### src/rtl/rj_phase_monitor.sv
// Sequence checker for a ring/Johnson counter: decodes phase, tracks lock,
// flags faults while locked and counts completed revolutions.
module rj_phase_monitor #(
  parameter int unsigned WIDTH    = 4,
  parameter int unsigned LOCK_CNT = 2,
  parameter int unsigned REV_W    = 8,
  parameter int unsigned ERR_W    = 8,
  localparam int unsigned PW      = $clog2(2 * WIDTH)
) (
  input  logic             clk,
  input  logic             rst,
  input  logic [WIDTH-1:0] q,
  input  logic             rj,
  input  logic             clr,
  output logic [PW-1:0]    phase,
  output logic             locked,
  output logic             err,
  output logic [ERR_W-1:0] err_cnt,
  output logic             rev_pulse,
  output logic [REV_W-1:0] rev_cnt
);

  localparam int unsigned MW = $clog2(LOCK_CNT + 1);

  typedef enum logic [1:0] {StSearch, StTrack, StLocked} state_e;

  function automatic logic [WIDTH-1:0] next_code(input logic [WIDTH-1:0] x, input logic m);
    return m ? {x[WIDTH-2:0], ~x[WIDTH-1]} : {x[WIDTH-2:0], x[WIDTH-1]};
  endfunction

  function automatic logic is_legal(input logic [WIDTH-1:0] x, input logic m);
    logic             ok;
    logic [WIDTH-1:0] ones;
    logic [WIDTH-1:0] mask;
    ok   = 1'b0;
    ones = '1;
    if (m) begin
      // Johnson codes are a low-aligned run of ones or its complement.
      for (int unsigned k = 0; k <= WIDTH; k++) begin
        mask = ~(ones << k);
        if (x == mask || x == ~mask) ok = 1'b1;
      end
    end else begin
      ok = ($countones(x) == 1);
    end
    return ok;
  endfunction

  function automatic logic [PW-1:0] decode(input logic [WIDTH-1:0] x, input logic m);
    int unsigned p;
    int unsigned pc;
    p  = 0;
    pc = $countones(x);
    if (m) begin
      p = x[0] ? pc : (2 * WIDTH - pc) % (2 * WIDTH);
    end else begin
      for (int unsigned i = 0; i < WIDTH; i++) begin
        if (x[i]) p = i;
      end
    end
    return PW'(p);
  endfunction

  // Stage 1 sample registers
  logic [WIDTH-1:0] q_s, q_p;
  logic             rj_s, rj_p;

  always_ff @(posedge clk or negedge rst) begin
    if (!rst) begin
      q_s  <= '0;
      q_p  <= '0;
      rj_s <= 1'b0;
      rj_p <= 1'b0;
    end else begin
      q_s  <= q;
      q_p  <= q_s;
      rj_s <= rj;
      rj_p <= rj_s;
    end
  end

  // Stage 2 evaluation
  state_e           state_q, state_d;
  logic [MW-1:0]    mcnt_q, mcnt_d;
  logic [PW-1:0]    phase_q, phase_d;
  logic             err_q, err_d;
  logic             rev_q, rev_d;
  logic [ERR_W-1:0] err_cnt_q, err_cnt_d;
  logic [REV_W-1:0] rev_cnt_q, rev_cnt_d;

  logic             legal, match, mode_chg;
  logic [WIDTH-1:0] last_code, reset_code;

  assign legal      = is_legal(q_s, rj_s);
  assign match      = (q_s == next_code(q_p, rj_s));
  assign mode_chg   = (rj_s != rj_p);
  assign last_code  = {1'b1, {(WIDTH-1){1'b0}}};
  assign reset_code = rj_s ? '0 : {{(WIDTH-1){1'b0}}, 1'b1};

  always_comb begin
    state_d   = state_q;
    mcnt_d    = mcnt_q;
    err_d     = 1'b0;
    rev_d     = 1'b0;
    phase_d   = legal ? decode(q_s, rj_s) : phase_q;

    if (mode_chg) begin
      // A mode switch is a deliberate restart, not a fault.
      state_d = StSearch;
      mcnt_d  = '0;
    end else begin
      case (state_q)
        StSearch: begin
          if (legal) begin
            state_d = StTrack;
            mcnt_d  = '0;
          end
        end
        StTrack: begin
          if (!legal) begin
            state_d = StSearch;
            mcnt_d  = '0;
          end else if (match) begin
            mcnt_d = mcnt_q + 1'b1;
            if (mcnt_d == MW'(LOCK_CNT)) state_d = StLocked;
          end else begin
            mcnt_d = '0;
          end
        end
        StLocked: begin
          if (legal && match) begin
            rev_d = (q_p == last_code) && (q_s == reset_code);
          end else begin
            err_d   = 1'b1;
            mcnt_d  = '0;
            state_d = legal ? StTrack : StSearch;
          end
        end
        default: begin
          state_d = StSearch;
          mcnt_d  = '0;
        end
      endcase
    end

    if (clr) begin
      err_cnt_d = '0;
      rev_cnt_d = '0;
    end else begin
      err_cnt_d = (err_d && err_cnt_q != '1) ? err_cnt_q + 1'b1 : err_cnt_q;
      rev_cnt_d = rev_d ? rev_cnt_q + 1'b1 : rev_cnt_q;
    end
  end

  always_ff @(posedge clk or negedge rst) begin
    if (!rst) begin
      state_q   <= StSearch;
      mcnt_q    <= '0;
      phase_q   <= '0;
      err_q     <= 1'b0;
      rev_q     <= 1'b0;
      err_cnt_q <= '0;
      rev_cnt_q <= '0;
    end else begin
      state_q   <= state_d;
      mcnt_q    <= mcnt_d;
      phase_q   <= phase_d;
      err_q     <= err_d;
      rev_q     <= rev_d;
      err_cnt_q <= err_cnt_d;
      rev_cnt_q <= rev_cnt_d;
    end
  end

  assign phase     = phase_q;
  assign locked    = (state_q == StLocked);
  assign err       = err_q;
  assign err_cnt   = err_cnt_q;
  assign rev_pulse = rev_q;
  assign rev_cnt   = rev_cnt_q;

endmodule

### config.mk
export PLATFORM = asap7
export DESIGN_NAME = rj_phase_monitor
export DESIGN_NICKNAME = d
export VERILOG_FILES = /design/src/rtl/rj_phase_monitor.sv
export SDC_FILE = /design/constraint.sdc
export NUM_CORES = 1
export LEC_CHECK = 0
export BUFFER_PORTS_ARGS = -buffer_cell BUFx2_ASAP7_75t_R
export CAP_MARGIN = 20
export CORE_MARGIN = 1.5
export CORE_UTILIZATION = 57
export CORNER = TC
export CTS_CLUSTER_DIAMETER = 50
export DETAILED_ROUTE_END_ITERATION = 7
export PLACE_DENSITY = 0.78
export SYNTH_ARGS = -nofsm -noshare
export SYNTH_HDL_FRONTEND = slang
export SYNTH_SLANG_ARGS = --single-unit
### constraint.sdc
# times in ps, capacitances in fF
create_clock -name clk -period 450 [get_ports clk]
set_clock_uncertainty 10 [all_clocks]
set_input_delay 22.5 -clock clk [delete_from_list [all_inputs] [get_ports clk]]
set_output_delay 22.5 -clock clk [all_outputs]
set_load 0.5 [all_outputs]
==> results.cfg, run 1 <==
[outcome]
outcome = completed

[power_and_ir_drop]
power_density_nw_per_um2 = 4150
cellLeakagePower_uw = 0.0252
peakVddDrop_mv = 1.09
design_power_total_uw = 149

[clock_network]
cts.clk_slew.worst_paths_ps = 30
numCtsBuffers = 5
cts_max_path_buffers = 2
hold_buffers = 20
cts_tree = built
cts.sinks = 35
htreeDepth = 2
cts_resized = 0
insertion_delay_ps = 51
cts-root-buf = BUFx2
cts_setup_buffers = 0

[placement]
pre_cts_slack_ps = 106
place_congestion = 0.520
hpwl_um = 371
io_buffers = 29

[timing]
fmax_mhz = 2860
slew_headroom = 0.552
period_minus_slack_ps = 349
worst_pin_slew_ps = 144
finalHoldViolCount = 0
setup_viol = 0
fin_ws_ps = 101
period_share = 0.776
finalMaxSlewViolations = 0
tns_ps = 0
rsz0062_at_grt = no

[drt]
routed_wirelength_um = 497
viasPerCell = 6.06
ant_nets = 0
dr.pass1.iters = 2
wl_per_cell_um = 1.45
drc_errors = 0
vias = 2078
first_iter_violations = 48

[worst_setup_path]
startpoint_type = register
required_ps = 487
crit_type = register to register
crit_path_end_kind = register
cp.arrival_ps = 387
crit_fanout = 13

[grt]
first_global_vias = 1951
grt_use_total = 0.0630
grt_start_max_net_pins = 35
overflow = 0
grt_pass1_wl_um = 831

[hold_path]
holdCritPathClass = input pin to register

[logic_synthesis]
synth_seq_area_share = 0.449
ys_warn_count = 1
synth-seq-cells = 35
syn-instance-count = 207
synth_area_per_cell_um2 = 0.143
synth.distinct_cells = 32
mappedNetlistArea_um2 = 29.5

[floorplan]
start_util = 0.586
io_pins = 30
die_h_um = 10.2
rows = 26
core_um2 = 50.4
dieArea_um2 = 104
die_x_um = 10.2

[run]
drv_cap = 0

[finish]
drive_gt1_frac = 0.354
diodes = 0
syn2layout_area_growth_pct = 21.7
nets = 298
[cells in the final DEF, fill, tap and decap left out]
cell type / Yosys / routed
AND2x2: 10 / 10
AND3x1: 12 / 12
AND4x1: 4 / 4
AND4x2: 1 / 1
AO211x2: 1 / 1
AO21x1: 14 / 14
AO22x1: 1 / 1
AO32x1: 4 / 4
AOI21x1: 2 / 2
BUFx10: 0 / 1
BUFx2: 1 / 57
DFFASRHQNx1: 35 / 35
INVx1: 36 / 36
NAND2x1: 6 / 6
NAND3x1: 1 / 1
NOR2x1: 7 / 7
NOR2x2: 1 / 1
NOR3x1: 3 / 3
OA211x2: 6 / 6
OA21x2: 5 / 5
OA222x2: 1 / 1
OAI21x1: 9 / 9
OR2x2: 8 / 8
OR3x1: 8 / 8
OR4x1: 5 / 5
OR5x1: 5 / 5
TIEHIx1: 1 / 35
XNOR2x1: 1 / 1
XNOR2x2: 6 / 6
XOR2x2: 6 / 6
[routing by layer]
metal,GRT usage,wire [um]
M2,0.133,178
M3,0.134,258
M4,0.0204,44
M5,0.0183,15
M6,0,0
M7,0,0
[synthesized netlist by cell type (all sizes together)]
library cell	number	area share
AND2	10	0.030
AND3	12	0.036
AND4	5	0.018
AO21	14	0.041
AO211	1	0.0079
AO22	1	0.0044
AO32	4	0.016
AOI21	2	0.0079
BUF	8	0.032
DFFASRHQN	35	0.45
INV	36	0.053
NAND2	6	0.018
NAND3	1	0.0054
NOR2	8	0.026
NOR3	3	0.016
OA21	5	0.017
OA211	6	0.024
OA222	1	0.0059
OAI21	9	0.036
OR2	8	0.024
OR3	8	0.024
OR4	5	0.017
OR5	5	0.020
TIEHI	1	0.0015
XNOR2	7	0.039
XOR2	6	0.033
[worst max-delay path, stage by stage (launching register included)]
cell	delay (ps)
DFFASRHQNx1	104
AND2x2	46
NAND2x1	14
AND4x2	50
NOR2x2	34
OR5x1	49
OA211x2	36
[flip-flops by register name, indices dropped and copies added, names as in the netlist]
register / count
mcnt_q: 2
rj_p: 1
rj_s: 1
rev_pulse: 1
q_s: 4
rev_cnt: 8
err: 1
state_q: 2
err_cnt: 8
q_p: 4
phase: 3
[cell type report]
type,count,area (um^2)
tie cells,35,1.53
clock buffers,8,0.714
repair buffers,50,3.65
fillers,270,14.5
multi-input cells,127,13.7
flip-flops and latches,35,13.3
inverters,36,1.57
well taps,52,1.52
[power breakdown]
part	internal, uW	leakage [uW]	total, uW	switching [uW]
Clock	24.9	0.000784	53.9	29.0
Sequential	61.1	0.00543	65.5	4.38
Combinational	14.8	0.0190	29.7	14.9
Total	101	0.0252	149	48.3
[cell families (layout without fill, tap and decap cells)]
| family | after synthesis | after routing | synth area share |
|---|---|---|---|
| and+or+nand+nor | 71 | 71 | 0.233 |
| buffers and inverters | 44 | 94 | 0.0854 |
| AOI/OAI and AO/OA | 43 | 43 | 0.160 |
| DFF | 35 | 35 | 0.449 |
| xor gates and xnor gates | 13 | 13 | 0.0711 |
| other | 1 | 35 | 0.00148 |
[per-stage QoR]
stage	area (um^2)	instances	util	hold WS, ps
5_1_grt	35.9	343	0.713	3.60
4_1_cts	35.9	342	0.711	0.778
3_3_place_gp	33.7	314	0.668	17.9
3_5_place_dp	33.7	314	0.668	18.0
2_1_floorplan	31.0	241	-	-8.66
6_report	35.9	343	0.713	8.13
[path summary, 6_finish.rpt]
| path | depth (start not counted) | end | slack (ps) | start |
|---|---|---|---|---|
| max | 6 | err_cnt[6] | 101 | rj_s |
| min | 4 | q_s[3] | 8 | q[3] |
| max reg2reg | 6 | err_cnt[6] | 101 | rj_s |
| min reg2reg | 1 | err_cnt[7] | 48 | err_cnt[7] |
| max in group asynchronous | 4 | rev_cnt[3] | 341 | rst |
| min in group asynchronous | 3 | rev_cnt[6] | 13 | rst |
Note: power is estimated with default switching activity, not from simulation.
==> inputs of run 2 (changes only) <==
--- a/config.mk
+++ b/config.mk
@@ -5,14 +5,15 @@
 export SDC_FILE = /design/constraint.sdc
 export NUM_CORES = 1
 export LEC_CHECK = 0
+export ABC_AREA = 1
 export BUFFER_PORTS_ARGS = -buffer_cell BUFx2_ASAP7_75t_R
 export CAP_MARGIN = 20
 export CORE_MARGIN = 1.5
-export CORE_UTILIZATION = 57
+export CORE_UTILIZATION = 53
 export CORNER = TC
 export CTS_CLUSTER_DIAMETER = 50
 export DETAILED_ROUTE_END_ITERATION = 7
-export PLACE_DENSITY = 0.78
+export PLACE_DENSITY = 0.76
 export SYNTH_ARGS = -nofsm -noshare
 export SYNTH_HDL_FRONTEND = slang
 export SYNTH_SLANG_ARGS = --single-unit
==> constraint.sdc (replaced) <==
# times in ps, capacitances in fF
create_clock -name clk -period 320 [get_ports clk]
set_clock_uncertainty 10 [all_clocks]
set_input_delay 16 -clock clk [delete_from_list [all_inputs] [get_ports clk]]
set_output_delay 16 -clock clk [all_outputs]
set_load 0.5 [all_outputs]
==> results.cfg, run 2 <==
[clock_network]
cts_max_path_buffers = 2
numCtsBuffers = 5
cts.clk_slew.worst_paths_ps = 32
cts_tree = built
cts.sinks = 35
cts-root-buf = BUFx2
htreeDepth = 2
insertion_delay_ps = 53

[finish]
fill_cells = 353
most-common-layout-cells = 60 x BUFx2, 41 x NAND2x1, 35 x DFFASRHQNx1, 35 x TIEHIx1, 34 x INVx1
nets = 369
fin_cells = 420
drive_gt1_frac = 0.370
mostFrequentLayoutCell = BUFx2
seq_area_um2 = 13.3
syn2layout_area_growth_pct = 31.1
multi_input_area_um2 = 18.0
utilization = 0.714
diodes = 0

[drt]
wl_m4_um = 40
vias = 2348
viasPerCell = 5.59
first_iter_violations = 24
ant_nets = 0
m3_length_um = 316
routed_wirelength_um = 585
wl_m2_um = 213
wl_per_cell_um = 1.39
dr.pass1.iters = 2
top_layer = M5
drc_errors = 0

[hold_path]
holdCritPathClass = input pin to register
min-delay-start = clr

[outcome]
outcome = complete, but fails checks
violations = negative setup slack

[power_and_ir_drop]
peakVddDrop_mv = 2.18
power_density_nw_per_um2 = 6840
cellLeakagePower_uw = 0.0324
design_power_total_uw = 304

[placement]
hpwl_um = 427
io_buffers = 29
place_inst = 371
place_congestion = 0.522

[grt]
grt_use_total = 0.0620
grt_pass1_wl_um = 995
overflow = 0
first_global_vias = 2247
grt_start_max_net_pins = 36

[floorplan]
start_util = 0.544
core_um2 = 62.2
dieArea_um2 = 121
io_pins = 30
die_h_um = 11.0
rows = 29
die_x_um = 11.0

[timing]
slew_headroom = 0.529
period_minus_slack_ps = 321
fmax_mhz = 3120
setup_viol = 1
fin_hold_ws_ps = 0.654
tns_ps = -0.761
worst_pin_slew_ps = 151
finalHoldViolCount = 0
finalMaxSlewViolations = 0
fin_ws_ps = -0.761
rsz0062_at_grt = yes
period_share = 1.00

[logic_synthesis]
synth.distinct_cells = 29
synth_seq_area_share = 0.392
synth_top_area_frac = 0.392
mappedNetlistArea_um2 = 33.8
syn-instance-count = 242
yosys.area.top_type = DFFASRHQNx1
ys_top_cells_by_area = DFFASRHQNx1 39%, NAND2x1 12%, XOR2x2 7.1%, NOR2x1 6.5%, OAI21x1 5.2%
synth_most_common_cell = NAND2x1
synth_common_cells = 45 x NAND2x1, 35 x DFFASRHQNx1, 34 x INVx1, 25 x NOR2x1
synth_area_per_cell_um2 = 0.140
synth_ff_type = DFFASRHQNx1
ys_async_sr_fraction = 1.00
synth-seq-cells = 35
ys_warn_count = 1

[worst_setup_path]
required_ps = 344
crit_type = register to register
crit_fanout = 8
cpPeakStageDelay_ps = 81
regToRegStartpoint = q_s[3]
path_cells = BUFx3 > XOR2x2 > NOR2x1 > NAND2x1 > NOR2x2 > AOI21x1 > BUFx6f > AOI211x1 > NOR2x1
slowest_stage = DFFASRHQNx1
startpoint_type = register
cp.arrival_ps = 345
cp-startpoint = q_s[3]
worst_path_most_repeated_cell = NOR2x1
crit_path_end_kind = register

[run]
drv_cap = 0
[run 2: power by group]
group | switching [uW] | total, uW | internal (uW)
combinational | 60.6 | 117 | 56.3
sequential | 9.20 | 110 | 101
clock | 41.7 | 76.6 | 35.0
total | 111 | 304 | 192
[run 2: what timing repair did]
item / 4_1_cts / 5_1_grt
resized for setup: 4 / 4
setup buffers: 10 / 9
pin swaps: 12 / 10
hold buffers: 24 / 0
endpoints found under the hold margin: 47 / 0
setup endpoints to repair: 18 / 19
[run 2: critical path: cells and delay by family (launching register included)]
kind	cells	cell delay, ps
AO/OA/AOI/OAI	2	47
XOR/XNOR	1	36
buffers and inverters	2	62
flip-flops	1	81
AND/OR/NAND/NOR	4	63
[run 2: final cells by class]
type,count,area share
clock buffers,8,0.0161
inverters,39,0.0407
multi-input cells,158,0.406
flip-flops and latches,35,0.299
well taps,58,0.0381
tie cells,35,0.0345
repair buffers,87,0.166
[run 2: cells by family after synthesis]
family | count (synthesis) | share of synthesized area
and+or+nand+nor | 102 | 0.302
DFF | 35 | 0.392
AOI/OAI and AO/OA | 36 | 0.126
other | 1 | 0.00129
buffers and inverters | 48 | 0.0836
xor gates and xnor gates | 20 | 0.0952
[run 2: worst paths after layout]
check                        endpoint  slack, ps  cells after the start
min in group asynchronous  err_cnt[5]          9                      3
max                        err_cnt[3]       -0.8                      9
min                        err_cnt[4]        0.7                      4
max reg2reg                err_cnt[3]       -0.8                      9
max in group asynchronous  rev_cnt[6]        259                      3
min reg2reg                err_cnt[7]         47                      1
[run 2: per-layer routing]
| layer | global-route usage | up-vias |
|---|---|---|
| M1 | - | 946 |
| M2 | 0.124 | 1295 |
| M3 | 0.133 | 88 |
| M4 | 0.0230 | 19 |
| M5 | 0.0204 | 0 |
| M6 | 0 | 0 |
| M7 | 0 | - |
[run 2: per-stage QoR]
step	setup WS, ps	cell area (um^2)
floorplan	-6.83	35.3
global placement	-10.0	39.8
detailed placement	-14.1	39.8
CTS	-3.82	43.5
global route	-12.1	44.4
finish	-0.761	44.4
==> inputs of run 3 (changes only) <==
--- a/config.mk
+++ b/config.mk
@@ -5,15 +5,15 @@
 export SDC_FILE = /design/constraint.sdc
 export NUM_CORES = 1
 export LEC_CHECK = 0
-export ABC_AREA = 1
+export ABC_AREA = 0
 export BUFFER_PORTS_ARGS = -buffer_cell BUFx2_ASAP7_75t_R
 export CAP_MARGIN = 20
 export CORE_MARGIN = 1.5
-export CORE_UTILIZATION = 53
+export CORE_UTILIZATION = 52
 export CORNER = TC
 export CTS_CLUSTER_DIAMETER = 50
 export DETAILED_ROUTE_END_ITERATION = 7
-export PLACE_DENSITY = 0.76
+export PLACE_DENSITY = 0.75
 export SYNTH_ARGS = -nofsm -noshare
 export SYNTH_HDL_FRONTEND = slang
 export SYNTH_SLANG_ARGS = --single-unit
==> results.cfg, run 3 (same netlist as run 1, synthesis figures left out) <==
[finish]
fin_cells = 367
most-common-layout-cells = 59 x BUFx2, 36 x INVx1, 35 x DFFASRHQNx1, 35 x TIEHIx1, 16 x BUFx3
mostFrequentLayoutCell = BUFx2
fill_cells = 299
nets = 320
diodes = 0
drive_gt1_frac = 0.399
syn2layout_area_growth_pct = 28.7

[clock_network]
cts.sinks = 35
numCtsBuffers = 5
htreeDepth = 2
insertion_delay_ps = 53
cts.clk_slew.worst_paths_ps = 37
cts_max_path_buffers = 2
cts_tree = built
cts-root-buf = BUFx2

[power_and_ir_drop]
combPwrFrac = 0.227
net-switching-power_uw = 75.2
p_int_uw = 140
power_density_nw_per_um2 = 5670
cellLeakagePower_uw = 0.0285
peakVddDrop_mv = 1.58
pwr-share-seq = 0.416
pwr-share-clk = 0.356
switching_share = 0.349

[drt]
wl_m2_um = 202
top_layer = M5
m3_length_um = 298
drc_errors = 0
ant_nets = 0
first_iter_violations = 48
dr.pass1.iters = 3
viasPerCell = 6.00
wl_m4_um = 40
wl_per_cell_um = 1.51
vias = 2203
routed_wirelength_um = 555

[placement]
io_buffers = 29
hpwl_um = 406
place_inst = 329
place_congestion = 0.536
pre_cts_slack_ps = 4.73

[worst_setup_path]
crit_type = register to register
cp-startpoint = rj_s
crit_fanout = 11
startpoint_type = register
crit_path_end_kind = register
cp.arrival_ps = 352
required_ps = 361
regToRegStartpoint = rj_s

[timing]
slew_headroom = 0.513
tns_ps = 0
fin_ws_ps = 8.80
period_share = 0.973
fmax_mhz = 3210
worst_pin_slew_ps = 156
setup_viol = 0
finalHoldViolCount = 0
finalMaxSlewViolations = 0
period_minus_slack_ps = 311

[grt]
grt_pass1_wl_um = 922
overflow = 0
first_global_vias = 2110
grt_start_max_net_pins = 36
grt_use_total = 0.0638

[floorplan]
die_x_um = 10.5
core_um2 = 54.7
start_util = 0.540
rows = 27
io_pins = 30
dieArea_um2 = 111
die_h_um = 10.5

[outcome]
outcome = completed

[run]
drv_cap = 0

[hold_path]
holdCritPathClass = input pin to asynchronous set/reset pin
-- run 3: cell count changes in the layout (fill, tap and decap cells not counted), sizes merged, moves of 7 or more --
cell	before	now
AO21	5	14
AOI21	10	2
XOR2	15	6
NAND3	10	1
NOR2	26	8
BUF	95	78
OR3	1	8
NAND2	47	6
OR2	0	8
-- run 3: repair_timing --
item / CTS / global route
gates resized for setup: 0 / 0
endpoints found under the hold margin: 42 / 0
setup buffers: 2 / 3
pin swaps: 0 / 2
hold buffers: 25 / 0
setup endpoints to repair: 1 / 4
-- run 3: worst max-delay path: stages, from the launching register on --
cell	delay, ps
DFFASRHQNx1	84
XOR2x2	51
XNOR2x2	28
AO211x2	27
NOR2x2	24
OR5x1	48
OA211x2	36
-- run 3: per-stage QoR --
| step | cell area, um^2 | total power [uW] | util | hold slack (ps) |
|---|---|---|---|---|
| 2_1_floorplan | 31.0 | 126 | - | -15.2 |
| 3_3_place_gp | 34.9 | 135 | 0.639 | 11.4 |
| 3_5_place_dp | 34.9 | 135 | 0.639 | 11.6 |
| 4_1_cts | 37.7 | 215 | 0.690 | 4.56 |
| 5_1_grt | 38.0 | 224 | 0.694 | 5.14 |
| 6_report | 38.0 | 215 | 0.694 | 2.32 |
-- run 3: final cells by class --
class / instances / area, um^2 / area share
Multi-Input combinational cell: 127 / 13.7 / 0.360
Sequential cell: 35 / 13.3 / 0.349
Timing Repair Buffer: 72 / 5.63 / 0.148
Inverter: 36 / 1.57 / 0.0414
Tap cell: 54 / 1.57 / 0.0414
Tie cell: 35 / 1.53 / 0.0403
Clock buffer: 6 / 0.539 / 0.0142
Clock inverter: 2 / 0.190 / 0.00499
-- run 3: power by group through the flow --
stage / Clock [uW] / Combinational [uW] / Sequential, uW
after floorplan: 0 / 34.6 / 91.8
after global placement: 0 / 41.5 / 93.1
after detailed placement: 0 / 41.7 / 93.1
after CTS: 77.6 / 48.0 / 89.7
after global routing: 82.6 / 51.8 / 90.0
final: 76.8 / 49.0 / 89.7
-- run 3: final timing paths --
check | endpoint | slack (ps) | cells past startpoint
setup / recovery | err_cnt[6] | 9 | 6
hold / removal | rev_cnt[7] | 2 | 3
setup reg to reg | err_cnt[6] | 9 | 6
hold reg to reg | err_cnt[7] | 48 | 1
max in group asynchronous | mcnt_q[0] | 256 | 3
min in group clk | err_cnt[7] | 8 | 5
-- run 3: metal layers --
layer | vias to the layer above | track usage
M1 | 869 | -
M2 | 1212 | 0.127
M3 | 99 | 0.139
M4 | 23 | 0.0234
M5 | 0 | 0.0185
M6 | 0 | 0
M7 | - | 0
